[config.mk]
export PLATFORM = ihp-sg13g2
export DESIGN_NAME = serial_deser_en
export DESIGN_NICKNAME = d
export VERILOG_FILES = /design/src/rtl/serial_deser_en_pkg.sv /design/src/rtl/serial_bit_counter.sv /design/src/rtl/serial_deser_en.sv
export SDC_FILE = /design/constraint.sdc
export NUM_CORES = 1
export LEC_CHECK = 0
export BUFFER_PORTS_ARGS = -buffer_cell sg13g2_buf_2
export CAP_MARGIN = 20
export CORE_MARGIN = 20
export CORE_UTILIZATION = 23
export CTS_CLUSTER_SIZE = 4
export DETAILED_ROUTE_END_ITERATION = 10
export HOLD_SLACK_MARGIN = 0.12
export PLACE_DENSITY = 0.44
export SLEW_MARGIN = 20
export SYNTH_ARGS = -nofsm -noshare
export SYNTH_HDL_FRONTEND = slang
export SYNTH_SLANG_ARGS = --single-unit
export TNS_END_PERCENT = 20
[constraint.sdc]
create_clock -name clk -period 1.1 [get_ports clk]
set_clock_uncertainty 0.1 [all_clocks]
set_input_delay 0.11 -clock clk [delete_from_list [all_inputs] [get_ports clk]]
set_output_delay 0.11 -clock clk [all_outputs]
set_load 0.02 [all_outputs]
[src/rtl/serial_deser_en_pkg.sv]
// Shared types and constants for the serial deserializer.
// The parity frame format is enabled with SERIAL_DESER_PARITY_EN.
package serial_deser_en_pkg;

   localparam int DEFAULT_WIDTH = 8;
   localparam int CNT_W         = $clog2(DEFAULT_WIDTH + 1);

   typedef enum logic [1:0] {
      ST_IDLE = 2'd0,
      ST_RECV = 2'd1,
      ST_PAR  = 2'd2
   } state_t;

   // Counter width needed to hold frame positions 0..width.
   function automatic int cnt_w(input int width);
      return $clog2(width + 1);
   endfunction

endpackage

[src/rtl/serial_bit_counter.sv]
// Modulo-N up counter with synchronous reset, clear and enable.
// tc flags the last count value so the caller can close a frame.
module serial_bit_counter
   import serial_deser_en_pkg::*;
#(
   parameter int N = DEFAULT_WIDTH,
   parameter int W = $clog2(N)
) (
   input  logic         clk,
   input  logic         reset,
   input  logic         clr,
   input  logic         en,
   output logic [W-1:0] cnt,
   output logic         tc
);

   logic [W-1:0] r_cnt;

   assign tc  = (r_cnt == W'(N - 1));
   assign cnt = r_cnt;

   always_ff @(posedge clk) begin
      if (reset) begin
         r_cnt <= '0;
      end else if (clr) begin
         r_cnt <= '0;
      end else if (en) begin
         if (tc) r_cnt <= '0;
         else    r_cnt <= r_cnt + 1'b1;
      end
   end

endmodule

[src/rtl/serial_deser_en.sv]
// MSB-first serial-to-parallel deserializer with a one-cycle valid strobe.
// Define SERIAL_DESER_PARITY_EN for WIDTH data bits plus one even-parity bit.
module serial_deser_en
   import serial_deser_en_pkg::*;
#(
   parameter int WIDTH = DEFAULT_WIDTH,
`ifdef SERIAL_DESER_PARITY_EN
   localparam int FRAME = WIDTH + 1,
`else
   localparam int FRAME = WIDTH,
`endif
   localparam int BC_W = $clog2(FRAME)
) (
   input  logic             clk,
   input  logic             reset,
   input  logic             en,
   input  logic             clr,
   input  logic             d,
   output logic [WIDTH-1:0] dout,
   output logic             valid,
   output logic             busy,
`ifdef SERIAL_DESER_PARITY_EN
   output logic             parity_err,
`endif
   output logic [BC_W-1:0]  bit_cnt
);

   state_t             r_state;
   logic [WIDTH-1:0]   r_shreg;
   logic [WIDTH-1:0]   r_dout;
   logic               r_valid;
   logic [WIDTH-1:0]   w_shift;
   logic [BC_W-1:0]    w_cnt;
   logic               w_tc;

   assign w_shift = {r_shreg[WIDTH-2:0], d};

   serial_bit_counter #(
      .N (FRAME),
      .W (BC_W)
   ) u_cnt (
      .clk   (clk),
      .reset (reset),
      .clr   (clr),
      .en    (en),
      .cnt   (w_cnt),
      .tc    (w_tc)
   );

`ifdef SERIAL_DESER_PARITY_EN
   logic r_parity_err;
   logic w_last_data;

   assign w_last_data = (w_cnt == BC_W'(WIDTH - 1));
   assign parity_err  = r_parity_err;
`endif

   // Priority reset > clr > en; valid defaults low so it pulses for one cycle.
   always_ff @(posedge clk) begin
      if (reset) begin
         r_state <= ST_IDLE;
         r_shreg <= '0;
         r_dout  <= '0;
         r_valid <= 1'b0;
`ifdef SERIAL_DESER_PARITY_EN
         r_parity_err <= 1'b0;
`endif
      end else begin
         r_valid <= 1'b0;
         if (clr) begin
            r_state <= ST_IDLE;
            r_shreg <= '0;
         end else if (en) begin
            case (r_state)
               ST_IDLE: begin
                  r_shreg <= w_shift;
                  r_state <= ST_RECV;
               end
               ST_RECV: begin
                  r_shreg <= w_shift;
`ifdef SERIAL_DESER_PARITY_EN
                  if (w_last_data) r_state <= ST_PAR;
`else
                  if (w_tc) begin
                     r_dout  <= w_shift;
                     r_valid <= 1'b1;
                     r_state <= ST_IDLE;
                  end
`endif
               end
`ifdef SERIAL_DESER_PARITY_EN
               // The parity bit is checked but never shifted into the word.
               ST_PAR: begin
                  if (w_tc) begin
                     r_dout       <= r_shreg;
                     r_parity_err <= ^{r_shreg, d};
                     r_valid      <= 1'b1;
                     r_state      <= ST_IDLE;
                  end
               end
`endif
               default: r_state <= ST_IDLE;
            endcase
         end
      end
   end

   assign dout    = r_dout;
   assign valid   = r_valid;
   assign busy    = (r_state != ST_IDLE);
   assign bit_cnt = w_cnt;

endmodule
==> flow_metrics.env, run 1 <==
export IMPL_metal3_length_um=1270
export IMPL_dp_hpwl_um=2010
export IMPL_antenna_found_initial=0
export IMPL_top_layer="Metal4"
export IMPL_ys_seq_area_share_pct=58.9
export IMPL_pre_cts_ws_ns=0.0211
export IMPL_drc=0
export IMPL_ant_nets=0
export IMPL_ios=18
export IMPL_syn_inst=87
export IMPL_start_util_pct=24.8
export IMPL_swShare_pct=14.3
export IMPL_drive_above_1_share_pct=20.6
export IMPL_tightest_slew_ns=0.149
export IMPL_worst_hold_slack_ns=0.124
export IMPL_routedWlPerCell_um=19.1
export IMPL_wl_metal4_um=13
export IMPL_yosysWarnings=1
export IMPL_p_comb_share_pct=3.8
export IMPL_die_area_um2=15600
export IMPL_ys_types=18
export IMPL_cts_htree_levels=2
export IMPL_synth_avg_cell_area_um2=19.1
export IMPL_die_h_um=125
export IMPL_layout_min_cycle_time_ns=1.02
export IMPL_setup_viol_count_final=0
export IMPL_slew_headroom_pct=94.1
export IMPL_fin_nets=140
export IMPL_tns_ns=0
export IMPL_hold_viol=0
export IMPL_slew_viol_final=0
export IMPL_first_pass_iters=3
export IMPL_p_switching_mw=0.201
export IMPL_place_congestion=0.463
export IMPL_postLayoutCoreUtil_pct=31.4
export IMPL_power_internal_mw=1.21
export IMPL_syn2layout_area_growth_pct=26.6
export IMPL_grt_total_usage_pct=2.60
export IMPL_die_w_um=125
export IMPL_leakage_nw=292
export IMPL_finalWirelength_um=2590
export IMPL_start_kind="flop"
export IMPL_drt_initial_drc_count=22
export IMPL_grt_pass1_vias=724
export IMPL_power_density_nw_per_um2=670
export IMPL_cp_end_kind="flop"
export IMPL_grt_ovfl_total=0
export IMPL_num_rows=21
export IMPL_core_area_um2=6710
export IMPL_required_ns=1.07
export IMPL_rsz0062_at_grt="false"
export IMPL_fanout_violations=0
export IMPL_cts_num_sinks=20
export IMPL_viasPerCell=4.76
export IMPL_grt_pass1_wl_um=4330
export IMPL_crit_fanout=5
export IMPL_ctsRootBufferMaster="buf_4"
export IMPL_clk_pin_slew_worst_paths_ns=0.04
export IMPL_wl_metal2_um=1310
export IMPL_syn_area_um2=1660
export IMPL_taps=0
export IMPL_dpl_cell_area_um2=1960
export IMPL_fin_area_um2=2110
export IMPL_critPathArrivalTime_ns=0.99
export IMPL_worst_slack_ns=0.0799
export IMPL_grt_max_degree=9
export IMPL_ys_ff_latch=20
export IMPL_critical_path_class="flop to flop"
export IMPL_cap_violations=0
export IMPL_dp_cells=125
export IMPL_finalPower_mw=1.41
export IMPL_fmax_ghz=0.980
export IMPL_clock_path_buffers=2
export IMPL_hold_class="input port to flop"
export IMPL_period_share_pct=92.7
export IMPL_power_frac_seq_pct=70.3
export IMPL_via_count=647
export IMPL_clockPowerShare_pct=25.9
export IMPL_status="finished clean"
export IMPL_n_antenna_cell=0
export IMPL_cts_buffers=5
export IMPL_clk_latency_ns=0.19
export IMPL_instances_no_fill=136
export IMPL_port_buffers=17
export IMPL_irDropWorstVdd_mv=3.12
export IMPL_cts_tree="built"
worst paths after layout:
path,start,to,slack [ns],depth (start not counted)
max,u_cnt.cnt[1]$_SDFFE_PP0P_,dout[7]$_SDFFE_PP0P_,0.08,4
min,clr,r_shreg[1]$_SDFFE_PP0P_,0.12,3
max reg2reg,u_cnt.cnt[1]$_SDFFE_PP0P_,dout[7]$_SDFFE_PP0P_,0.08,4
min reg2reg,r_shreg[6]$_SDFFE_PP0P_,r_shreg[6]$_SDFFE_PP0P_,0.21,2
per-layer routing:
| layer | vias to the layer above | track usage [%] |
|---|---|---|
| Metal5 | - | 0 |
| Metal4 | 0 | 0 |
| Metal3 | 4 | 4.51 |
| Metal2 | 270 | 6.06 |
| Metal1 | 373 | - |
cell families (layout without fill, tap and decap cells):
kind of cell / after synthesis / in the layout / share of synthesized area (%)
AOI/OAI and AO/OA: 7 / 7 / 3.82
xor gates and xnor gates: 3 / 3 / 2.62
buffers and inverters: 6 / 36 / 3.49
DFF: 20 / 20 / 58.9
muxes: 8 / 8 / 8.72
other: 1 / 20 / 0.436
and+or+nand+nor: 42 / 42 / 22.0
cell usage in the layout (no fill, tap or decap), types with 3 or more instances in the layout:
cell type      instances
dlygate4sd3_1          3
a21oi_1                7
mux2_1                 8
dfrbpq_2               3
buf_4                  5
nand2_1                8
nand2b_1               7
dfrbpq_1              17
tiehi                 20
nor2_1                 5
buf_1                  8
nor2b_1               17
buf_2                 19
critical path: stages (launching register included):
cell      delay, ns
dfrbpq_2       0.21
nand4_1        0.17
nor3_2         0.13
buf_2          0.14
mux2_1         0.17
Yosys cell counts:
| library cell | count | area share (%) |
|---|---|---|
| a21oi_1 | 7 | 3.8 |
| nor2_1 | 5 | 2.2 |
| tiehi | 1 | 0.44 |
| mux2_1 | 8 | 8.7 |
| nand2b_1 | 7 | 3.8 |
| xor2_1 | 2 | 1.7 |
| nor2b_1 | 17 | 9.3 |
| nand3_1 | 1 | 0.55 |
| nor3_1 | 1 | 0.55 |
| inv_1 | 1 | 0.33 |
| dfrbpq_1 | 20 | 59 |
| buf_8 | 1 | 1.4 |
| or2_1 | 1 | 0.55 |
| nand4_1 | 1 | 0.65 |
| nand2_1 | 8 | 3.5 |
| nor3_2 | 1 | 0.98 |
| buf_1 | 4 | 1.7 |
| xnor2_1 | 1 | 0.87 |
power by group through the flow:
stage | clock [mW] | sequential (mW) | combinational (mW)
after floorplan | 0 | 1.01 | 0.0339
after global placement | 0 | 1.00 | 0.0482
after detailed placement | 0 | 1.00 | 0.0477
after CTS | 0.384 | 0.991 | 0.0545
after global routing | 0.414 | 0.991 | 0.0616
final | 0.365 | 0.992 | 0.0541
layout make-up:
type | count | area (µm²)
clock buffers | 8 | 94.3
flip-flops and latches | 20 | 985
tie cells | 20 | 145
fillers | 459 | 4600
multi-input cells | 60 | 619
inverters | 1 | 5.44
repair buffers | 27 | 258
timing repair:
item	CTS	global route
resized for setup	0	1
hold buffers	3	0
endpoints found under the hold margin	5	0
setup endpoints to repair	0	5
setup buffers	0	0
sequential cells by signal, summed over array words and instances (netlist names):
name       cells
dout           8
r_shreg        7
u_cnt.cnt      3
r_state        1
valid          1
No activity file was read; power rests on OpenSTA's default activity.
==> run 2: changes to the inputs <==
- PLACE_DENSITY: 0.44 -> 0.43
- TNS_END_PERCENT: 20 -> 30
- clock period: 1.1 -> 1.32 ns (I/O delays scaled with it)
==> run 2 against run 1 <==
Compared with the run above: cell area decreased by 0.60%; clock power is 27% lower; sequential power is 17% lower; non-clock buffer count grew 1; critical endpoint is now dout[5]$_SDFFE_PP0P_; largest cell class unchanged.
==> flow_metrics.env, run 2 (synthesis gave the netlist of run 1 again) <==
export IMPL_status="finished clean"
export IMPL_largest_register_ffs=8
export IMPL_crit_fanout=8
export IMPL_antenna_found_initial=0
export IMPL_via_count=654
export IMPL_period_share_pct=93.6
export IMPL_required_ns=1.29
export IMPL_slew_headroom_pct=93.8
export IMPL_die_w_um=125
export IMPL_drt_initial_drc_count=24
export IMPL_multi_input_area_um2=619
export IMPL_hold_class="flop to flop"
export IMPL_post_cts_resized=0
export IMPL_ant_nets=0
export IMPL_critPathArrivalTime_ns=1.20
export IMPL_grt_total_usage_pct=2.39
export IMPL_syn2layout_area_growth_pct=25.8
export IMPL_ios=18
export IMPL_cp_end_kind="flop"
export IMPL_clk_latency_ns=0.18
export IMPL_viasPerCell=4.88
export IMPL_irDropWorstVdd_mv=1.90
export IMPL_fmax_ghz=0.809
export IMPL_layout_min_cycle_time_ns=1.24
export IMPL_die_h_um=125
export IMPL_first_pass_iters=3
export IMPL_port_buffers=17
export IMPL_postLayoutCoreUtil_pct=31.2
export IMPL_n_antenna_cell=0
export IMPL_crit_cells=6
export IMPL_num_rows=21
export IMPL_tightest_slew_ns=0.157
export IMPL_cts_htree_levels=2
export IMPL_drc=0
export IMPL_cts_num_sinks=20
export IMPL_critical_path_class="input port to flop"
export IMPL_r2r_cells=4
export IMPL_slew_viol_final=0
export IMPL_rsz0062_at_grt="false"
export IMPL_leakage_nw=293
export IMPL_pre_cts_ws_ns=0.193
export IMPL_grtUsagemetal4_pct=0
export IMPL_grt_max_degree=9
export IMPL_ctsRootBufferMaster="buf_4"
export IMPL_hold_viol=0
export IMPL_cts_tree="built"
export IMPL_clock_path_buffers=2
export IMPL_grt_use_metal3_pct=4.45
export IMPL_cpLargestDelayFamily="buffers and inverters"
export IMPL_slowest_delay_ns=0.34
export IMPL_grt_pass1_wl_um=3920
export IMPL_grt_pass1_vias=679
export IMPL_taps=0
export IMPL_fill_cells=465
export IMPL_seqCellArea_um2=980
export IMPL_power_density_nw_per_um2=544
export IMPL_fanout_violations=0
export IMPL_tns_ns=0
export IMPL_grt_ovfl_total=0
export IMPL_drive_above_1_share_pct=17.9
export IMPL_path_buf_inv=3
export IMPL_worstPathCellList="dlygate4sd3_1 > buf_2 > nand4_1 > nor3_2 > buf_2 > mux2_1"
export IMPL_worst_slack_ns=0.0846
export IMPL_top_usage_layer="Metal2"
export IMPL_start_util_pct=24.8
export IMPL_final_cell_mix="20 x dfrbpq_1, 20 x tiehi, 18 x buf_2"
export IMPL_dp_hpwl_um=1970
export IMPL_critPathSlowestCell="dlygate4sd3_1"
export IMPL_cts_buffers=5
export IMPL_setup_viol_count_final=0
export IMPL_place_congestion=0.469
export IMPL_crit_path_frequent_cell="buf_2"
export IMPL_fin_nets=141
export IMPL_clk_pin_slew_worst_paths_ns=0.04
export IMPL_gr_usage_metal2_pct=5.19
export IMPL_finalWirelength_um=2510
export IMPL_core_area_um2=6710
export IMPL_min_path_cells=2
export IMPL_start_kind="input port"
export IMPL_die_area_um2=15600
export IMPL_routedWlPerCell_um=18.7
export IMPL_cap_violations=0
run 2: cell types whose count changed in the layout (fill, tap and decap cells not counted), sizes merged:
cell         before  now
buf              32   29
dlygate4sd3       3    4
run 2: final timing paths:
path	slack, ns	to	startpoint
setup reg to reg	0.21	dout[5]$_SDFFE_PP0P_	u_cnt.cnt[0]$_SDFFE_PP0P_
hold reg to reg	0.20	r_shreg[6]$_SDFFE_PP0P_	r_shreg[5]$_SDFFE_PP0P_
hold / removal	0.20	r_shreg[6]$_SDFFE_PP0P_	r_shreg[5]$_SDFFE_PP0P_
setup / recovery	0.08	dout[5]$_SDFFE_PP0P_	en
run 2: layout make-up:
type | count | area share, %
clock buffers | 5 | 3.47
inverters | 1 | 0.260
multi-input cells | 60 | 29.5
flip-flops and latches | 20 | 46.8
tie cells | 20 | 6.93
repair buffers | 28 | 13.0
run 2: through the flow:
stage	power, mW	instance area (µm²)	hold slack (ns)	cells
CTS	1.15	2090	0.206	133
global route	1.18	2090	0.222	134
finish	1.14	2090	0.203	134
floorplan	0.866	1800	0.142	106
detailed placement	0.876	1950	0.195	124
global placement	0.876	1950	0.198	124
run 2: power by group:
group	switching (mW)	internal (mW)	total, mW
clock network	0.126	0.139	0.265
registers	0.00282	0.824	0.827
logic	0.0254	0.0210	0.0465
total	0.154	0.984	1.14
run 2: tightest hold or removal path, delay by kind of cell, from the launching register on:
| kind | cells | cell delay (ns) |
|---|---|---|
| simple gates | 1 | 0.04 |
| compound gates | 1 | 0.05 |
| flops | 1 | 0.19 |
run 2: what timing repair did:
item	in CTS	in global routing
setup buffers	0	1
hold endpoints to repair	6	0
hold buffers	4	0
setup endpoints to repair	0	5
run 2: layer usage:
metal / up-vias / part of all wire [%] / wire length, µm
Metal5: - / 0 / 0
Metal4: 0 / 0.080 / 2
Metal3: 2 / 53 / 1320
Metal2: 279 / 47 / 1190
Metal1: 373 / - / -
==> run 3: changes to the inputs <==
- REMOVE_ABC_BUFFERS: default -> 1
==> run 3 against run 2 <==
Compared with the run above: combinational power shrank 7.3%; critical path depth is the same; final cell count shrank 0.75%; power grew 0.87%; clock-buffer cell count is the same; sequential cell count is the same; die area is the same; via count shrank 3.1%; largest cell class unchanged; global-route usage grew 0.13 points; fmax grew 0.65%; non-clock buffer count shrank 1.
==> flow_metrics.env, run 3 (synthesis gave the netlist of run 1 again) <==
export IMPL_finalWirelength_um=2660
export IMPL_clk_latency_ns=0.19
export IMPL_fill_cells=458
export IMPL_core_area_um2=6710
export IMPL_place_congestion=0.496
export IMPL_clock_path_buffers=2
export IMPL_cts_tree="built"
export IMPL_power_density_nw_per_um2=554
export IMPL_largest_register_ffs=8
export IMPL_r2r_cells=4
export IMPL_worstPathCellList="dlygate4sd3_1 > buf_2 > nand4_1 > nor3_2 > buf_4 > mux2_1"
export IMPL_start_kind="input port"
export IMPL_first_pass_iters=3
export IMPL_ant_nets=0
export IMPL_critical_path_class="input port to flop"
export IMPL_antenna_found_initial=0
export IMPL_critPathSlowestCell="dlygate4sd3_1"
export IMPL_fanout_violations=0
export IMPL_slew_viol_final=0
export IMPL_hold_path_end="dout[6]$_SDFFE_PP0P_"
export IMPL_die_w_um=125
export IMPL_r2r_end="dout[5]$_SDFFE_PP0P_"
export IMPL_path_buf_inv=3
export IMPL_critPathArrivalTime_ns=1.20
export IMPL_ctsRootBufferMaster="buf_4"
export IMPL_start_util_pct=24.8
export IMPL_num_rows=21
export IMPL_irDropWorstVdd_mv=2.98
export IMPL_ios=18
export IMPL_fmax_ghz=0.815
export IMPL_slowest_delay_ns=0.34
export IMPL_grt_pass1_vias=706
export IMPL_cts_htree_levels=2
export IMPL_taps=0
export IMPL_slew_headroom_pct=93.9
export IMPL_layout_min_cycle_time_ns=1.23
export IMPL_cpLargestDelayFamily="buffers and inverters"
export IMPL_cts_num_sinks=20
export IMPL_setup_viol_count_final=0
export IMPL_required_ns=1.29
export IMPL_finalPower_mw=1.15
export IMPL_rrSetupSlack_ns=0.21
export IMPL_cap_violations=0
export IMPL_port_buffers=17
export IMPL_tightest_slew_ns=0.154
export IMPL_n_antenna_cell=0
export IMPL_drc=0
export IMPL_worst_hold_slack_ns=0.133
export IMPL_die_h_um=125
export IMPL_cp_end_kind="flop"
export IMPL_hold_viol=0
export IMPL_tns_ns=0
export IMPL_min_path_cells=3
export IMPL_dp_hpwl_um=2060
export IMPL_rr_startpoint="u_cnt.cnt[0]$_SDFFE_PP0P_"
export IMPL_worstHoldStart="reset"
export IMPL_period_share_pct=93.0
export IMPL_leakage_nw=295
export IMPL_drive_above_1_share_pct=18.0
export IMPL_grt_pass1_wl_um=4260
export IMPL_drt_initial_drc_count=26
export IMPL_hold_class="input port to flop"
export IMPL_via_count=634
export IMPL_fin_nets=140
export IMPL_viasPerCell=4.77
export IMPL_grt_total_usage_pct=2.52
export IMPL_crit_fanout=7
export IMPL_die_area_um2=15600
export IMPL_status="finished clean"
export IMPL_grt_max_degree=9
export IMPL_grt_ovfl_total=0
export IMPL_routedWlPerCell_um=20.0
export IMPL_syn2layout_area_growth_pct=24.6
export IMPL_rsz0062_at_grt="false"
export IMPL_cts_buffers=5
export IMPL_clk_pin_slew_worst_paths_ns=0.04
export IMPL_final_cell_mix="20 x dfrbpq_1, 20 x tiehi, 17 x nor2b_1, 17 x buf_2"
[run 3: report_power, final]
part	switching [mW]	total, mW	internal [mW]
clock network	0.140	0.279	0.139
logic	0.0252	0.0431	0.0179
registers	0.00277	0.826	0.823
total	0.168	1.15	0.980
[run 3: through the flow]
stage                     utilization [%]  instance area (µm²)  setup slack (ns)  cells
after floorplan                         -                 1750             0.183    101
after global placement               29.1                 1950             0.194    124
after detailed placement             29.1                 1950             0.175    124
after CTS                            30.6                 2050            0.0427    131
after global routing                 30.9                 2070            0.0457    133
final                                30.9                 2070            0.0925    133
[run 3: worst register-to-register path: cells and delay by family, from the launching register on]
kind                   cells  stage delay, ns
buffers and inverters      1            0.16
AND/OR/NAND/NOR            2            0.33
flip-flops                 1            0.23
multiplexers               1            0.17
[run 3: repair_timing]
action                                  in CTS  in global routing
setup buffers                                0                  2
endpoints found under the setup margin       0                  6
hold buffers                                 2                  0
hold endpoints to repair                     5                  0
gates resized for setup                      0                  1
[run 3: layer usage]
layer,wire (µm),share of wire [%],track usage [%]
Metal5,0,0,0
Metal3,1210,46,4.24
Metal2,1450,54,6.06
Metal4,0,0,0
[run 3: worst max path at each step]
stage	start	endpoint	slack (ns)	depth (start not counted)
5_1_grt	en	dout[7]$_SDFFE_PP0P_	0.05	6
3_5_place_dp	u_cnt.cnt[0]$_SDFFE_PP0P_	dout[5]$_SDFFE_PP0P_	0.18	4
3_3_place_gp	u_cnt.cnt[0]$_SDFFE_PP0P_	dout[7]$_SDFFE_PP0P_	0.19	4
2_1_floorplan	u_cnt.cnt[0]$_SDFFE_PP0P_	dout[1]$_SDFFE_PP0P_	0.18	3
6_report	en	dout[5]$_SDFFE_PP0P_	0.09	6
4_1_cts	en	dout[5]$_SDFFE_PP0P_	0.04	6
[run 3: layout make-up]
type                            instances  area (µm²)  share of cell area (%)
Inverter                                1        5.44                   0.262
Sequential cell                        20         980                    47.2
Tie cell                               20         145                    7.00
Clock buffer                            5        72.6                    3.50
Timing Repair Buffer                   27         252                    12.2
Multi-Input combinational cell         60         619                    29.8
